File: src/rtl/kmc_ser_pkg.sv
// Shared types and constants for the KMC11 BRG line-side byte serializer.
package kmc_ser_pkg;

   typedef enum logic [2:0] {
      IDLE   = 3'd0,
      START  = 3'd1,
      DATA   = 3'd2,
      PARITY = 3'd3,
      STOP   = 3'd4
   } ser_state_t;

   localparam logic LINE_IDLE     = 1'b1;
   localparam logic LINE_START    = 1'b0;
   localparam int   MAX_DATA_BITS = 8;

endpackage

File: src/rtl/kmc_ser_shift.sv
// Serializer shift register and data-bit counter; rotates right one place per enabled bit time.
module kmc_ser_shift
   import kmc_ser_pkg::*;
#(
   parameter int DATA_BITS = 8
) (
   input  logic                     clk,
   input  logic                     rst,
   input  logic                     clr,
   input  logic                     load,
   input  logic [MAX_DATA_BITS-1:0] load_data,
   input  logic                     rotate,
   output logic                     next_bit,
   output logic                     last
);

   localparam logic [2:0] LAST_IDX = 3'(DATA_BITS - 1);

   logic [MAX_DATA_BITS-1:0] shift;
   logic [2:0]               count;

   always_ff @(posedge clk or negedge rst) begin
      if (!rst) begin
         shift <= '0;
         count <= '0;
      end else if (clr) begin
         shift <= '0;
         count <= '0;
      end else if (load) begin
         shift <= load_data;
         count <= '0;
      end else if (rotate) begin
         shift <= {shift[0], shift[MAX_DATA_BITS-1:1]};
         count <= count + 3'd1;
      end
   end

   // The line output is registered in the top, so it needs the bit that will sit in shift[0] after this edge.
   always_comb begin
      next_bit = shift[0];
      if (load)
         next_bit = load_data[0];
      else if (rotate)
         next_bit = shift[1];
   end

   assign last = (count == LAST_IDX);

endmodule

File: src/rtl/kmc_brg_ser.sv
// KMC11 BRG byte serializer: holding buffer, frame FSM and status flags.
// Optional odd parity bit after the data bits when KMC_SER_PARITY_EN is defined.
module kmc_brg_ser
   import kmc_ser_pkg::*;
#(
   parameter int DATA_BITS = 8,
   parameter int STOP_BITS = 1
) (
   input  logic       clk,
   input  logic       rst,
   input  logic       kmcINIT,
   input  logic [7:0] kmcBRG,
   input  logic       kmcLDSER,
   input  logic       kmcBITCLKEN,
   output logic       kmcTXD,
   output logic       kmcTXBUSY,
   output logic       kmcTXEMPTY,
   output logic       kmcTXDONE,
   output logic       kmcTXOVR
);

   localparam logic [7:0] DATA_MASK = 8'((1 << DATA_BITS) - 1);

   ser_state_t state, next_state;
   logic [7:0] buffer;
   logic       buf_full, stop_cnt, txd, done, ovr;
   logic       xfer, stop_last, rotate, last, next_bit, txd_next, done_next;
   logic       load_ok, ovr_set;
`ifdef KMC_SER_PARITY_EN
   logic       par_bit;
`endif

   assign load_ok   = kmcLDSER && !buf_full;
   assign ovr_set   = kmcLDSER && buf_full;
   assign stop_last = (stop_cnt == 1'(STOP_BITS - 1));
   assign rotate    = (state == DATA) && kmcBITCLKEN;

   kmc_ser_shift #(.DATA_BITS(DATA_BITS)) u_shift (
      .clk       (clk),
      .rst       (rst),
      .clr       (kmcINIT),
      .load      (xfer),
      .load_data (buffer),
      .rotate    (rotate),
      .next_bit  (next_bit),
      .last      (last)
   );

   always_ff @(posedge clk or negedge rst) begin
      if (!rst) begin
         state    <= IDLE;
         buffer   <= '0;
         buf_full <= 1'b0;
         stop_cnt <= 1'b0;
         txd      <= LINE_IDLE;
         done     <= 1'b0;
         ovr      <= 1'b0;
`ifdef KMC_SER_PARITY_EN
         par_bit  <= 1'b0;
`endif
      end else if (kmcINIT) begin
         state    <= IDLE;
         buffer   <= '0;
         buf_full <= 1'b0;
         stop_cnt <= 1'b0;
         txd      <= LINE_IDLE;
         done     <= 1'b0;
         ovr      <= 1'b0;
`ifdef KMC_SER_PARITY_EN
         par_bit  <= 1'b0;
`endif
      end else begin
         state <= next_state;
         txd   <= txd_next;
         done  <= done_next;
         ovr   <= ovr | ovr_set;
         // A load in the same cycle as a transfer leaves the new byte pending.
         if (load_ok) begin
            buffer   <= kmcBRG & DATA_MASK;
            buf_full <= 1'b1;
         end else if (xfer) begin
            buf_full <= 1'b0;
         end
         if (state != STOP)
            stop_cnt <= 1'b0;
         else if (kmcBITCLKEN)
            stop_cnt <= stop_cnt + 1'b1;
`ifdef KMC_SER_PARITY_EN
         if (xfer)
            par_bit <= ~^buffer;
`endif
      end
   end

   always_comb begin
      next_state = state;
      xfer       = 1'b0;
      case (state)
         IDLE: begin
            if (buf_full) begin
               next_state = START;
               xfer       = 1'b1;
            end
         end
         START: begin
            if (kmcBITCLKEN)
               next_state = DATA;
         end
         DATA: begin
            if (kmcBITCLKEN && last)
`ifdef KMC_SER_PARITY_EN
               next_state = PARITY;
`else
               next_state = STOP;
`endif
         end
`ifdef KMC_SER_PARITY_EN
         PARITY: begin
            if (kmcBITCLKEN)
               next_state = STOP;
         end
`endif
         STOP: begin
            if (kmcBITCLKEN && stop_last) begin
               if (buf_full) begin
                  next_state = START;
                  xfer       = 1'b1;
               end else begin
                  next_state = IDLE;
               end
            end
         end
         default: next_state = IDLE;
      endcase
      if (kmcINIT) begin
         next_state = IDLE;
         xfer       = 1'b0;
      end
   end

   always_comb begin
      txd_next = LINE_IDLE;
      case (next_state)
         START:  txd_next = LINE_START;
         DATA:   txd_next = next_bit;
`ifdef KMC_SER_PARITY_EN
         PARITY: txd_next = par_bit;
`endif
         default: txd_next = LINE_IDLE;
      endcase
      done_next = (state == STOP) && kmcBITCLKEN && stop_last;
   end

   assign kmcTXD     = txd;
   assign kmcTXBUSY  = (state != IDLE);
   assign kmcTXEMPTY = !buf_full;
   assign kmcTXDONE  = done;
   assign kmcTXOVR   = ovr;

endmodule

File: config.mk
export PLATFORM = ihp-sg13g2
export DESIGN_NAME = kmc_brg_ser
export DESIGN_NICKNAME = d
export VERILOG_FILES = /design/src/rtl/kmc_ser_pkg.sv /design/src/rtl/kmc_ser_shift.sv /design/src/rtl/kmc_brg_ser.sv
export SDC_FILE = /design/constraint.sdc
export NUM_CORES = 1
export LEC_CHECK = 0
export CAP_MARGIN = 25
export CORE_ASPECT_RATIO = 1.1
export CORE_MARGIN = 22
export CORE_UTILIZATION = 55
export CTS_CLUSTER_SIZE = 6
export DETAILED_ROUTE_END_ITERATION = 16
export DONT_BUFFER_PORTS = 1
export GPL_TIMING_DRIVEN = 0
export PLACE_DENSITY_LB_ADDON = 0.2
export SYNTH_ARGS = -nofsm -noshare
export SYNTH_HDL_FRONTEND = slang
export SYNTH_SLANG_ARGS = --single-unit
File: constraint.sdc
create_clock -name clk -period 0.87 [get_ports clk]
set_input_delay 0.0435 -clock clk [delete_from_list [all_inputs] [get_ports clk]]
set_output_delay 0.0435 -clock clk [all_outputs]
set_load 0.01 [all_outputs]
==> out/qor.csv, run 1 <==
stage;metric;value;unit
pwr;Cell Pwr Density;849;nW/µm²
clocking;CTS Hold Bufs;10;
grt;vias in the first global route;1232;
synthesis;Post-Syn Instances;151;
grt;Global Route Usage Sum;5.77;%
setup_path;largest fanout on the critical path;8;
timing;setup violators final;12;
clocking;H-tree depth;2;
synthesis;YS warnings;1;
drt;DR iter-0 viols;98;
setup_path;FF-to-FF Start;state[1];
setup_path;Arrival @ worst endpoint;1.00;ns
setup_path;crit path from;state[1];
floorplanning;Placeable Area;4380;µm²
floorplanning;die area;12500;µm²
setup_path;slack of the worst reg-to-reg path;-0.04;ns
timing;final worst path period need;0.915;ns
cells_and_area;share of cells above drive strength 1;21.4;%
cells_and_area;FILL cells;192;
timing;Max Fclk;1090;MHz
synthesis;#FFs+latches synth;27;
floorplanning;Initial Utilization;57.5;%
timing;Hold Slack;-0.0817;ns
cells_and_area;commonest non-fill, non-tap cell in the layout;dfrbpq_1;
floorplanning;I/O pin count;18;
clocking;buffer type at the clock tree root;buf_2;
timing;Slew Limit Fails;0;
run_status;status;finished, violations left;
synthesis;Yosys cell types;28;
floorplanning;Horiz. Die Dim;108;µm
timing;Final Hold Viols;27;
drt;routed wire length;4.96;mm
timing;fin crit share;105;%
job;Max-Cap Viols;0;
hold_path;worst hold path type;in2async;
timing;Setup Skew;0.0122;ns
clocking;Clock Latency Late Sink;0.22;ns
grt;initial antenna violation count;0;
cells_and_area;Nets;204;
drt;1st-pass router iterations;4;
placed_design;RePlAce Congestion;0.501;
floorplanning;row count;18;
grt;first-pass GRT wire length;7.78;mm
clocking;Clk pin slew, worst setup/hold paths;0.08;ns
setup_path;worst reg2reg endpoint;u_shift.shift[1];
timing;final worst slack;-0.0447;ns
cells_and_area;area growth from synthesis to layout;23.6;%
synthesis;sequential-to-total area share from yosys stat;52.6;%
setup_path;R2R depth;5;
drt;Residual DRC;0;
setup_path;CP Data Required Time;0.95;ns
synthesis;post-synthesis net count;164;
drt;ANT nets after route;0;
synthesis;mapped cell area;2510;µm²
setup_path;Crit Path Class;reg2reg;
clocking;CTS Buffer Depth;2;
clocking;clock net sink count;27;
cells_and_area;most frequent cells in the layout;23 x dfrbpq_1, 20 x a21oi_1, 19 x nor3_1, 18 x nand2_1, 17 x buf_1;
setup_path;CP endpoint;u_shift.shift[1];
placed_design;Area after DPL;2570;µm²
grt;total grt overflow;0;
synthesis;syn avg cell area;16.7;µm²
drt;vias per std cell;6.57;
timing;max-fanout violation count;0;
floorplanning;die extent in y;115;µm
clocking;Num CTS Buffers;5;
pwr;Leakage;104;nW
timing;Worst Tran Pin Value;0.298;ns
drt;wire per inst;25.8;µm
timing;Slew headroom;88.1;%
placed_design;IO Port Bufs;0;
clocking;CTS tree;built;
floorplanning;tap cell count;0;
setup_path;crit path capture type;register;
cells_and_area;Antenna Diode Count;0;
grt;largest net degree at the start of global routing;28;
pwr;VDD IR max;0.00617;V
setup_path;Setup crit start kind;register;
run_status;failing checks;hold timing, setup timing;
drt;via count;1262;
placed_design;dpl hpwl;3.25;mm
timing;RSZ-0062 raised after global routing;yes;
cells_and_area;post-layout instance area;3110;µm²
cells_and_area;final core utilization;71.0;%
## cell usage after synthesis
cell      number  share of area [%]
a22oi_1        1               0.43
nand2b_1       2               0.72
nor2b_2        2                1.0
dfrbpq_1      27                 53
buf_1          3               0.87
a21o_1         1               0.51
xor2_1         2                1.2
nor4_1         1               0.43
nand2b_2       1               0.58
a21oi_1       20                7.2
nand2_1       19                5.5
nor3_1        21                7.6
nand3b_1       2                1.0
and4_1         1               0.58
nor3_2         1               0.65
nor2_2         2               0.87
xnor2_1        1               0.58
nand3_1        2               0.72
buf_8          3                2.8
a221oi_1      10                5.8
inv_1         11                2.4
nand2_2        2               0.87
and2_1         2               0.72
nor2_1         9                2.6
nor2b_1        2               0.72
o21ai_1        1               0.36
nand4_1        1               0.43
buf_2          1               0.36
## critical path, stage by stage (launching register included)
cell      delay, ns
dfrbpq_2       0.21
nor2b_2        0.15
and2_2         0.15
buf_8          0.09
a221oi_1       0.08
nor3_1         0.12
## power breakdown
part	internal [mW]	switching (mW)	total (mW)
clock	0.145	0.265	0.410
combinational	0.212	0.202	0.414
sequential	1.78	0.0375	1.82
## worst min path at each step
stage	to	slack, ns	depth (start not counted)
2_1_floorplan	buf_full	0.14	0
3_3_place_gp	buffer[4]	0.15	0
3_5_place_dp	buffer[7]	0.16	0
4_1_cts	buffer[7]	-0.08	0
5_1_grt	buffer[7]	-0.10	0
6_report	buffer[5]	-0.08	0
## kinds of logic (layout without fill, tap and decap cells)
group           count (synthesis)  count (layout)  synth area share, %
compound gates                 33              33                 14.3
xor+xnor                        3               3                 1.73
buf+inv                        18              59                 6.42
flops                          27              27                 52.6
simple gates                   70              70                 25.0
## layout make-up
type                            count  area (µm²)  area share, %
Inverter                           11        63.5           2.04
Sequential cell                    27        1330           42.8
Buffer                              5        68.9           2.22
Clock buffer                        7        59.9           1.93
Clock inverter                      1        5.44          0.175
Timing Repair Buffer               35         513           16.5
Multi-Input combinational cell    106        1070           34.3
## state kept, by name (all words and copies together) (netlist names)
name	flops
u_shift.shift	8
kmcTXDONE	1
stop_cnt	1
buf_full	1
buffer	8
state	3
kmcTXD	1
u_shift.count	3
kmcTXOVR	1
## what timing repair did
| action | CTS | global route |
|---|---|---|
| setup endpoints to repair | 15 | 23 |
| hold endpoints to repair | 39 | 27 |
| setup buffers | 14 | 4 |
| pin swaps | 12 | 17 |
| resized for setup | 24 | 14 |
## through the flow
step	TNS [ns]	hold WS (ns)	total power [mW]	std cells	setup WS, ns
floorplan	0	0.141	2.05	151	0.0328
global placement	-0.537	0.152	2.11	151	-0.0773
detailed placement	-2.83	0.156	2.13	158	-0.266
CTS	-0.0719	-0.0770	2.61	188	-0.0195
global route	-0.748	-0.104	2.73	192	-0.0859
finish	-0.231	-0.0817	2.64	192	-0.0447
## per-layer routing
layer   up-vias  wire, µm  GRT usage [%]
Metal1      630         -              -
Metal4        0       213              0
Metal3       41      2050           8.08
Metal2      591      2690           16.4
Metal5        -         0              0
(Power assumes the default switching activity.)
==> run 2, diff against run 1 <==
HOLD_SLACK_MARGIN = 0.02   (was unset)
PLACE_DENSITY_LB_ADDON = 0.12   (was 0.2)
==> out/qor.csv, run 2 (synthesis results as in run 1) <==
stage;metric;value;unit;change
setup_path;Crit Path Class;reg2reg;;
timing;Final Hold Viols;27;;unchanged
placed_design;dpl cells;158;;unchanged
clocking;clock net sink count;27;;unchanged
cells_and_area;Storage cell area;1330;µm²;+0.14%
floorplanning;row count;18;;unchanged
grt;vias in the first global route;1243;;+0.89%
timing;Worst Tran Pin Value;0.211;ns;-0.0877 ns
floorplanning;die extent in y;115;µm;unchanged
timing;Slew Limit Fails;0;;unchanged
timing;Setup Skew;0.0162;ns;+0.00408 ns
grt;first-pass GRT wire length;7.86;mm;+1.0%
timing;fin crit share;111;%;+5.7 points
timing;Slew headroom;91.6;%;+3.5 points
setup_path;CP Data Required Time;0.98;ns;+0.03 ns
cells_and_area;top flop regs;buffer: 8 flops, u_shift.shift: 8 flops;;
drt;DR iter-0 viols;67;;-32%
drt;ANT nets after route;0;;unchanged
setup_path;Arrival @ worst endpoint;1.07;ns;+0.07 ns
grt;total grt overflow;0;;unchanged
timing;setup violators final;12;;unchanged
placed_design;dpl hpwl;3.25;mm;+0.16%
timing;Hold Slack;-0.0819;ns;-0.000209 ns
cells_and_area;commonest non-fill, non-tap cell in the layout;dfrbpq_1;;
floorplanning;die area;12500;µm²;unchanged
clocking;CTS Hold Bufs;10;;unchanged
run_status;failing checks;hold timing, setup timing;;
grt;largest net degree at the start of global routing;28;;unchanged
drt;wire length on Metal4;205;µm;-3.8%
pwr;VDD IR max;0.0130;V;+110%
clocking;H-tree depth;2;;unchanged
timing;final worst slack;-0.0946;ns;-0.0499 ns
hold_path;worst hold path type;in2async;;
pwr;Leakage;100;nW;-3.1%
clocking;buffer type at the clock tree root;buf_2;;
cells_and_area;Non-Filler Instances;193;;+0.52%
timing;Sum Neg Setup Slack;-0.430;ns;-0.200 ns
floorplanning;Horiz. Die Dim;108;µm;unchanged
drt;1st-pass router iterations;4;;unchanged
cells_and_area;FILL cells;197;;+2.6%
timing;final worst path period need;0.965;ns;+0.0499 ns
pwr;Tot Pwr;2.64;mW;+0.16%
job;Max-Cap Viols;0;;unchanged
drt;via count;1248;;-1.1%
setup_path;crit path capture type;register;;
timing;Max Fclk;1040;MHz;-5.2%
timing;RSZ-0062 raised after global routing;yes;;
grt;Global Route Usage Sum;5.77;%;unchanged
drt;Residual DRC;0;;unchanged
floorplanning;tap cell count;0;;unchanged
placed_design;IO Port Bufs;0;;unchanged
cells_and_area;area growth from synthesis to layout;24.5;%;
placed_design;pre-CTS setup slack;-0.271;ns;-0.00443 ns
drt;DR WL Metal3;2.03;mm;-1.1%
floorplanning;I/O pin count;18;;unchanged
setup_path;largest fanout on the critical path;8;;unchanged
cells_and_area;share of cells above drive strength 1;22.8;%;+1.4 points
clocking;CTS Buffer Depth;2;;unchanged
drt;vias per std cell;6.47;;-1.6%
clocking;Num CTS Buffers;5;;unchanged
clocking;CTS tree;built;;
cells_and_area;Antenna Diode Count;0;;unchanged
cells_and_area;Multi-input gate area;1090;µm²;+1.9%
drt;routed wire length;4.97;mm;+0.32%
run_status;status;finished, violations left;;
clocking;Clk pin slew, worst setup/hold paths;0.09;ns;about the same
pwr;Cell Pwr Density;844;nW/µm²;-0.60%
cells_and_area;most frequent cells in the layout;22 x dfrbpq_1, 20 x buf_1, 20 x nor3_1, 17 x a21oi_1, 17 x nand2_1;;
drt;WL Metal2;2.74;mm;+1.7%
grt;initial antenna violation count;0;;unchanged
floorplanning;Initial Utilization;57.5;%;unchanged
placed_design;RePlAce Congestion;0.517;;+3.1%
clocking;Clock Latency Late Sink;0.22;ns;about the same
timing;max-fanout violation count;0;;unchanged
cells_and_area;Nets;205;;+0.49%
drt;wire per inst;25.8;µm;-0.20%
setup_path;Setup crit start kind;register;;
floorplanning;Placeable Area;4380;µm²;unchanged
-- run 2: cell types whose count changed in the layout (fill, tap and decap cells not counted), moves of 2 or more --
cell / delta
buf_2: -2
a21oi_1: -3
a21oi_2: +3
buf_1: +3
-- run 2: critical path, stage by stage (launching register included) --
cell and delay, ns:
dfrbpq_2 0.20, nor2b_2 0.15, buf_8 0.11, buf_16 0.07
nand3_1 0.09, a221oi_1 0.19, nor3_2 0.07
-- run 2: repair_timing --
| action | in CTS | in global routing |
|---|---|---|
| pin swaps | 8 | 15 |
| hold endpoints to repair | 39 | 27 |
| gates resized for setup | 20 | 21 |
| endpoints found under the setup margin | 19 | 25 |
| setup buffers | 13 | 6 |
-- run 2: per-layer routing --
metal | GRT usage, % | up-vias | share of wire (%)
Metal1 | - | 634 | -
Metal2 | 15.9 | 576 | 55
Metal3 | 8.44 | 38 | 41
Metal4 | 0 | 0 | 4.1
Metal5 | 0 | - | 0
-- run 2: power by group --
part	switching [mW]	total, mW	internal (mW)
combinational	0.209	0.426	0.217
clock	0.258	0.402	0.145
sequential	0.0366	1.82	1.78
total	0.503	2.64	2.14
-- run 2: path summary, 6_finish.rpt --
path                        startpoint                to  slack, ns  cells past startpoint
max reg2reg                   state[1]            kmcTXD      -0.09                      6
min in group clk           kmcBITCLKEN          state[2]       0.06                      3
max in group asynchronous          rst         kmcTXDONE       0.91                      0
min reg2reg                  buffer[3]         buffer[3]       0.32                      2
max                           state[1]            kmcTXD      -0.09                      6
min                                rst  u_shift.shift[3]      -0.08                      0
-- run 2: layout make-up --
cell class	instances	share of cell area, %
flip-flops and latches	27	42.5
clock inverters	1	0.174
plain buffers	5	2.20
clock buffers	7	1.91
multi-input cells	106	34.7
inverters	11	1.97
repair buffers	36	16.5
-- run 2: metrics by stage --
stage                     utilization, %  instance area [µm²]
after floorplan                        -                 2520
after global placement              57.5                 2520
after detailed placement            58.7                 2570
after CTS                           68.0                 2980
after global routing                71.6                 3130
final                               71.6                 3130
==> run 3, diff against run 2 <==
SKIP_LAST_GASP = 1   (was unset)
==> out/qor.csv, run 3 (synthesis results as in run 1) <==
stage;metric;value;unit;change
run_status;status;finished, violations left;;
run_status;failing checks;hold timing, setup timing;;
cells_and_area;Storage cell area;1330;µm²;unchanged
pwr;Cell Pwr Density;845;nW/µm²;about the same
drt;ANT nets after route;0;;unchanged
setup_path;CP Data Required Time;0.97;ns;about the same
setup_path;R2R depth;6;;unchanged
drt;wire per inst;25.7;µm;-0.24%
cells_and_area;post-layout instance area;3130;µm²;about the same
pwr;VDD IR max;0.0130;V;+0.19%
placed_design;dpl cells;158;;unchanged
pwr;Clock power frac;15.1;%;about the same
cells_and_area;commonest non-fill, non-tap cell in the layout;dfrbpq_1;;
timing;Worst Tran Pin Value;0.206;ns;-0.00463 ns
timing;final worst path period need;0.966;ns;+0.00178 ns
setup_path;worst reg2reg endpoint;kmcTXD;;
cells_and_area;area growth from synthesis to layout;24.5;%;about the same
drt;WL Metal2;2.78;mm;+1.5%
timing;Sum Neg Setup Slack;-0.609;ns;-0.178 ns
cells_and_area;top flop regs;buffer: 8 flops, u_shift.shift: 8 flops;;
floorplanning;Initial Utilization;57.5;%;unchanged
placed_design;IO Port Bufs;0;;unchanged
setup_path;crit path from;state[1];;
timing;fin crit share;111;%;+0.20 points
grt;first-pass GRT wire length;7.86;mm;unchanged
pwr;Flop pwr share;68.7;%;about the same
timing;max-fanout violation count;0;;unchanged
drt;Residual DRC;0;;unchanged
timing;Max Fclk;1030;MHz;-0.18%
setup_path;Arrival @ worst endpoint;1.07;ns;about the same
setup_path;crit path capture type;register;;
clocking;Clk pin slew, worst setup/hold paths;0.09;ns;about the same
cells_and_area;FILL cells;200;;+1.5%
cells_and_area;share of cells above drive strength 1;22.7;%;-0.12 points
placed_design;dpl hpwl;3.25;mm;unchanged
hold_path;worst hold path type;in2async;;
setup_path;Crit Path Class;reg2reg;;
drt;vias per std cell;6.36;;-1.6%
grt;largest net degree at the start of global routing;28;;unchanged
setup_path;largest fanout on the critical path;8;;unchanged
drt;via count;1234;;-1.1%
job;Max-Cap Viols;0;;unchanged
cells_and_area;Antenna Diode Count;0;;unchanged
grt;vias in the first global route;1243;;unchanged
floorplanning;die extent in y;115;µm;unchanged
floorplanning;Horiz. Die Dim;108;µm;unchanged
timing;final worst slack;-0.0964;ns;-0.00178 ns
grt;Global Route Usage Sum;5.77;%;unchanged
clocking;CTS Buffer Depth;2;;unchanged
setup_path;FF-to-FF Start;state[1];;
timing;Slew headroom;91.8;%;+0.18 points
setup_path;Setup crit start kind;register;;
floorplanning;Placeable Area;4380;µm²;unchanged
pwr;Leakage;99.4;nW;-1.1%
timing;setup violators final;14;;+2
timing;Slew Limit Fails;0;;unchanged
clocking;Clock Latency Late Sink;0.21;ns;about the same
drt;DR iter-0 viols;54;;-19%
setup_path;CP endpoint;kmcTXD;;
timing;Final Hold Viols;27;;unchanged
floorplanning;I/O pin count;18;;unchanged
timing;Hold Slack;-0.0774;ns;+0.00447 ns
pwr;Logic pwr share;16.2;%;about the same
drt;DR WL Metal3;2.06;mm;+1.2%
clocking;H-tree depth;2;;unchanged
clocking;CTS Hold Bufs;10;;unchanged
timing;RSZ-0062 raised after global routing;yes;;
clocking;CTS tree;built;;
clocking;clock net sink count;27;;unchanged
placed_design;pre-CTS setup slack;-0.271;ns;unchanged
pwr;sw frac;19.0;%;-0.050 points
clocking;buffer type at the clock tree root;buf_2;;
pwr;total internal power;2.14;mW;about the same
clocking;Num CTS Buffers;5;;unchanged
placed_design;RePlAce Congestion;0.517;;unchanged
grt;initial antenna violation count;0;;unchanged
cells_and_area;Nets;206;;+0.49%
grt;total grt overflow;0;;unchanged
cells_and_area;Non-Filler Instances;194;;+0.52%
drt;wire length on Metal4;153;µm;-25%
timing;Setup Skew;0.0138;ns;-0.00243 ns
drt;routed wire length;4.99;mm;+0.28%
cells_and_area;final core utilization;71.5;%;about the same
cells_and_area;Multi-input gate area;1090;µm²;unchanged
placed_design;Area after DPL;2570;µm²;unchanged
floorplanning;row count;18;;unchanged
pwr;NetSw;502;µW;-0.28%
floorplanning;die area;12500;µm²;unchanged
floorplanning;tap cell count;0;;unchanged
drt;1st-pass router iterations;4;;unchanged
setup_path;slack of the worst reg-to-reg path;-0.1;ns;about the same
pwr;Tot Pwr;2.64;mW;about the same
cells_and_area;most frequent cells in the layout;22 x dfrbpq_1, 21 x buf_1, 20 x nor3_1, 17 x a21oi_1, 17 x nand2_1;;
==> run 3: changes by cell type in the layout (fill, tap and decap cells not counted), sizes merged <==
cell  previous run  this run
buf             38        39
==> run 3: what timing repair did <==
item,in CTS,in global routing
endpoints found under the setup margin,19,25
setup buffers,13,8
pin swaps,8,18
resized for setup,19,21
hold endpoints to repair,39,27
==> run 3: per-layer routing <==
metal / GRT usage, % / part of all wire, % / vias to the layer above
Metal4: 0 / 3.1 / 0
Metal1: - / - / 634
Metal5: 0 / 0 / -
Metal2: 15.9 / 56 / 565
Metal3: 8.44 / 41 / 35
==> run 3: layout make-up <==
cell class | instances | area share (%)
Buffer | 5 | 2.20
Clock buffer | 7 | 1.91
Clock inverter | 1 | 0.174
Inverter | 11 | 1.97
Multi-Input combinational cell | 106 | 34.7
Sequential cell | 27 | 42.6
Timing Repair Buffer | 37 | 16.5
==> run 3: worst max-delay path, stage by stage, from the launching register on <==
cell,delay (ns)
dfrbpq_2,0.21
nor2b_2,0.15
buf_8,0.11
buf_16,0.07
nand3_1,0.09
a221oi_1,0.19
nor3_2,0.06
==> run 3: power groups by stage <==
stage / logic (mW) / registers, mW / clock network [mW]
finish: 0.427 / 1.82 / 0.400
global placement: 0.254 / 1.85 / 0
floorplan: 0.210 / 1.84 / 0
CTS: 0.366 / 1.81 / 0.417
global route: 0.462 / 1.82 / 0.456
detailed placement: 0.273 / 1.85 / 0
==> run 3: worst min-delay path by stage <==
| stage | slack (ns) | to | startpoint | cells after the start |
|---|---|---|---|---|
| 6_report | -0.08 | u_shift.shift[3] | rst | 0 |
| 5_1_grt | -0.11 | u_shift.shift[3] | rst | 0 |
| 3_3_place_gp | 0.15 | buffer[5] | rst | 0 |
| 2_1_floorplan | 0.14 | buf_full | rst | 0 |
| 3_5_place_dp | 0.15 | buffer[5] | rst | 0 |
| 4_1_cts | -0.08 | u_shift.shift[3] | rst | 0 |
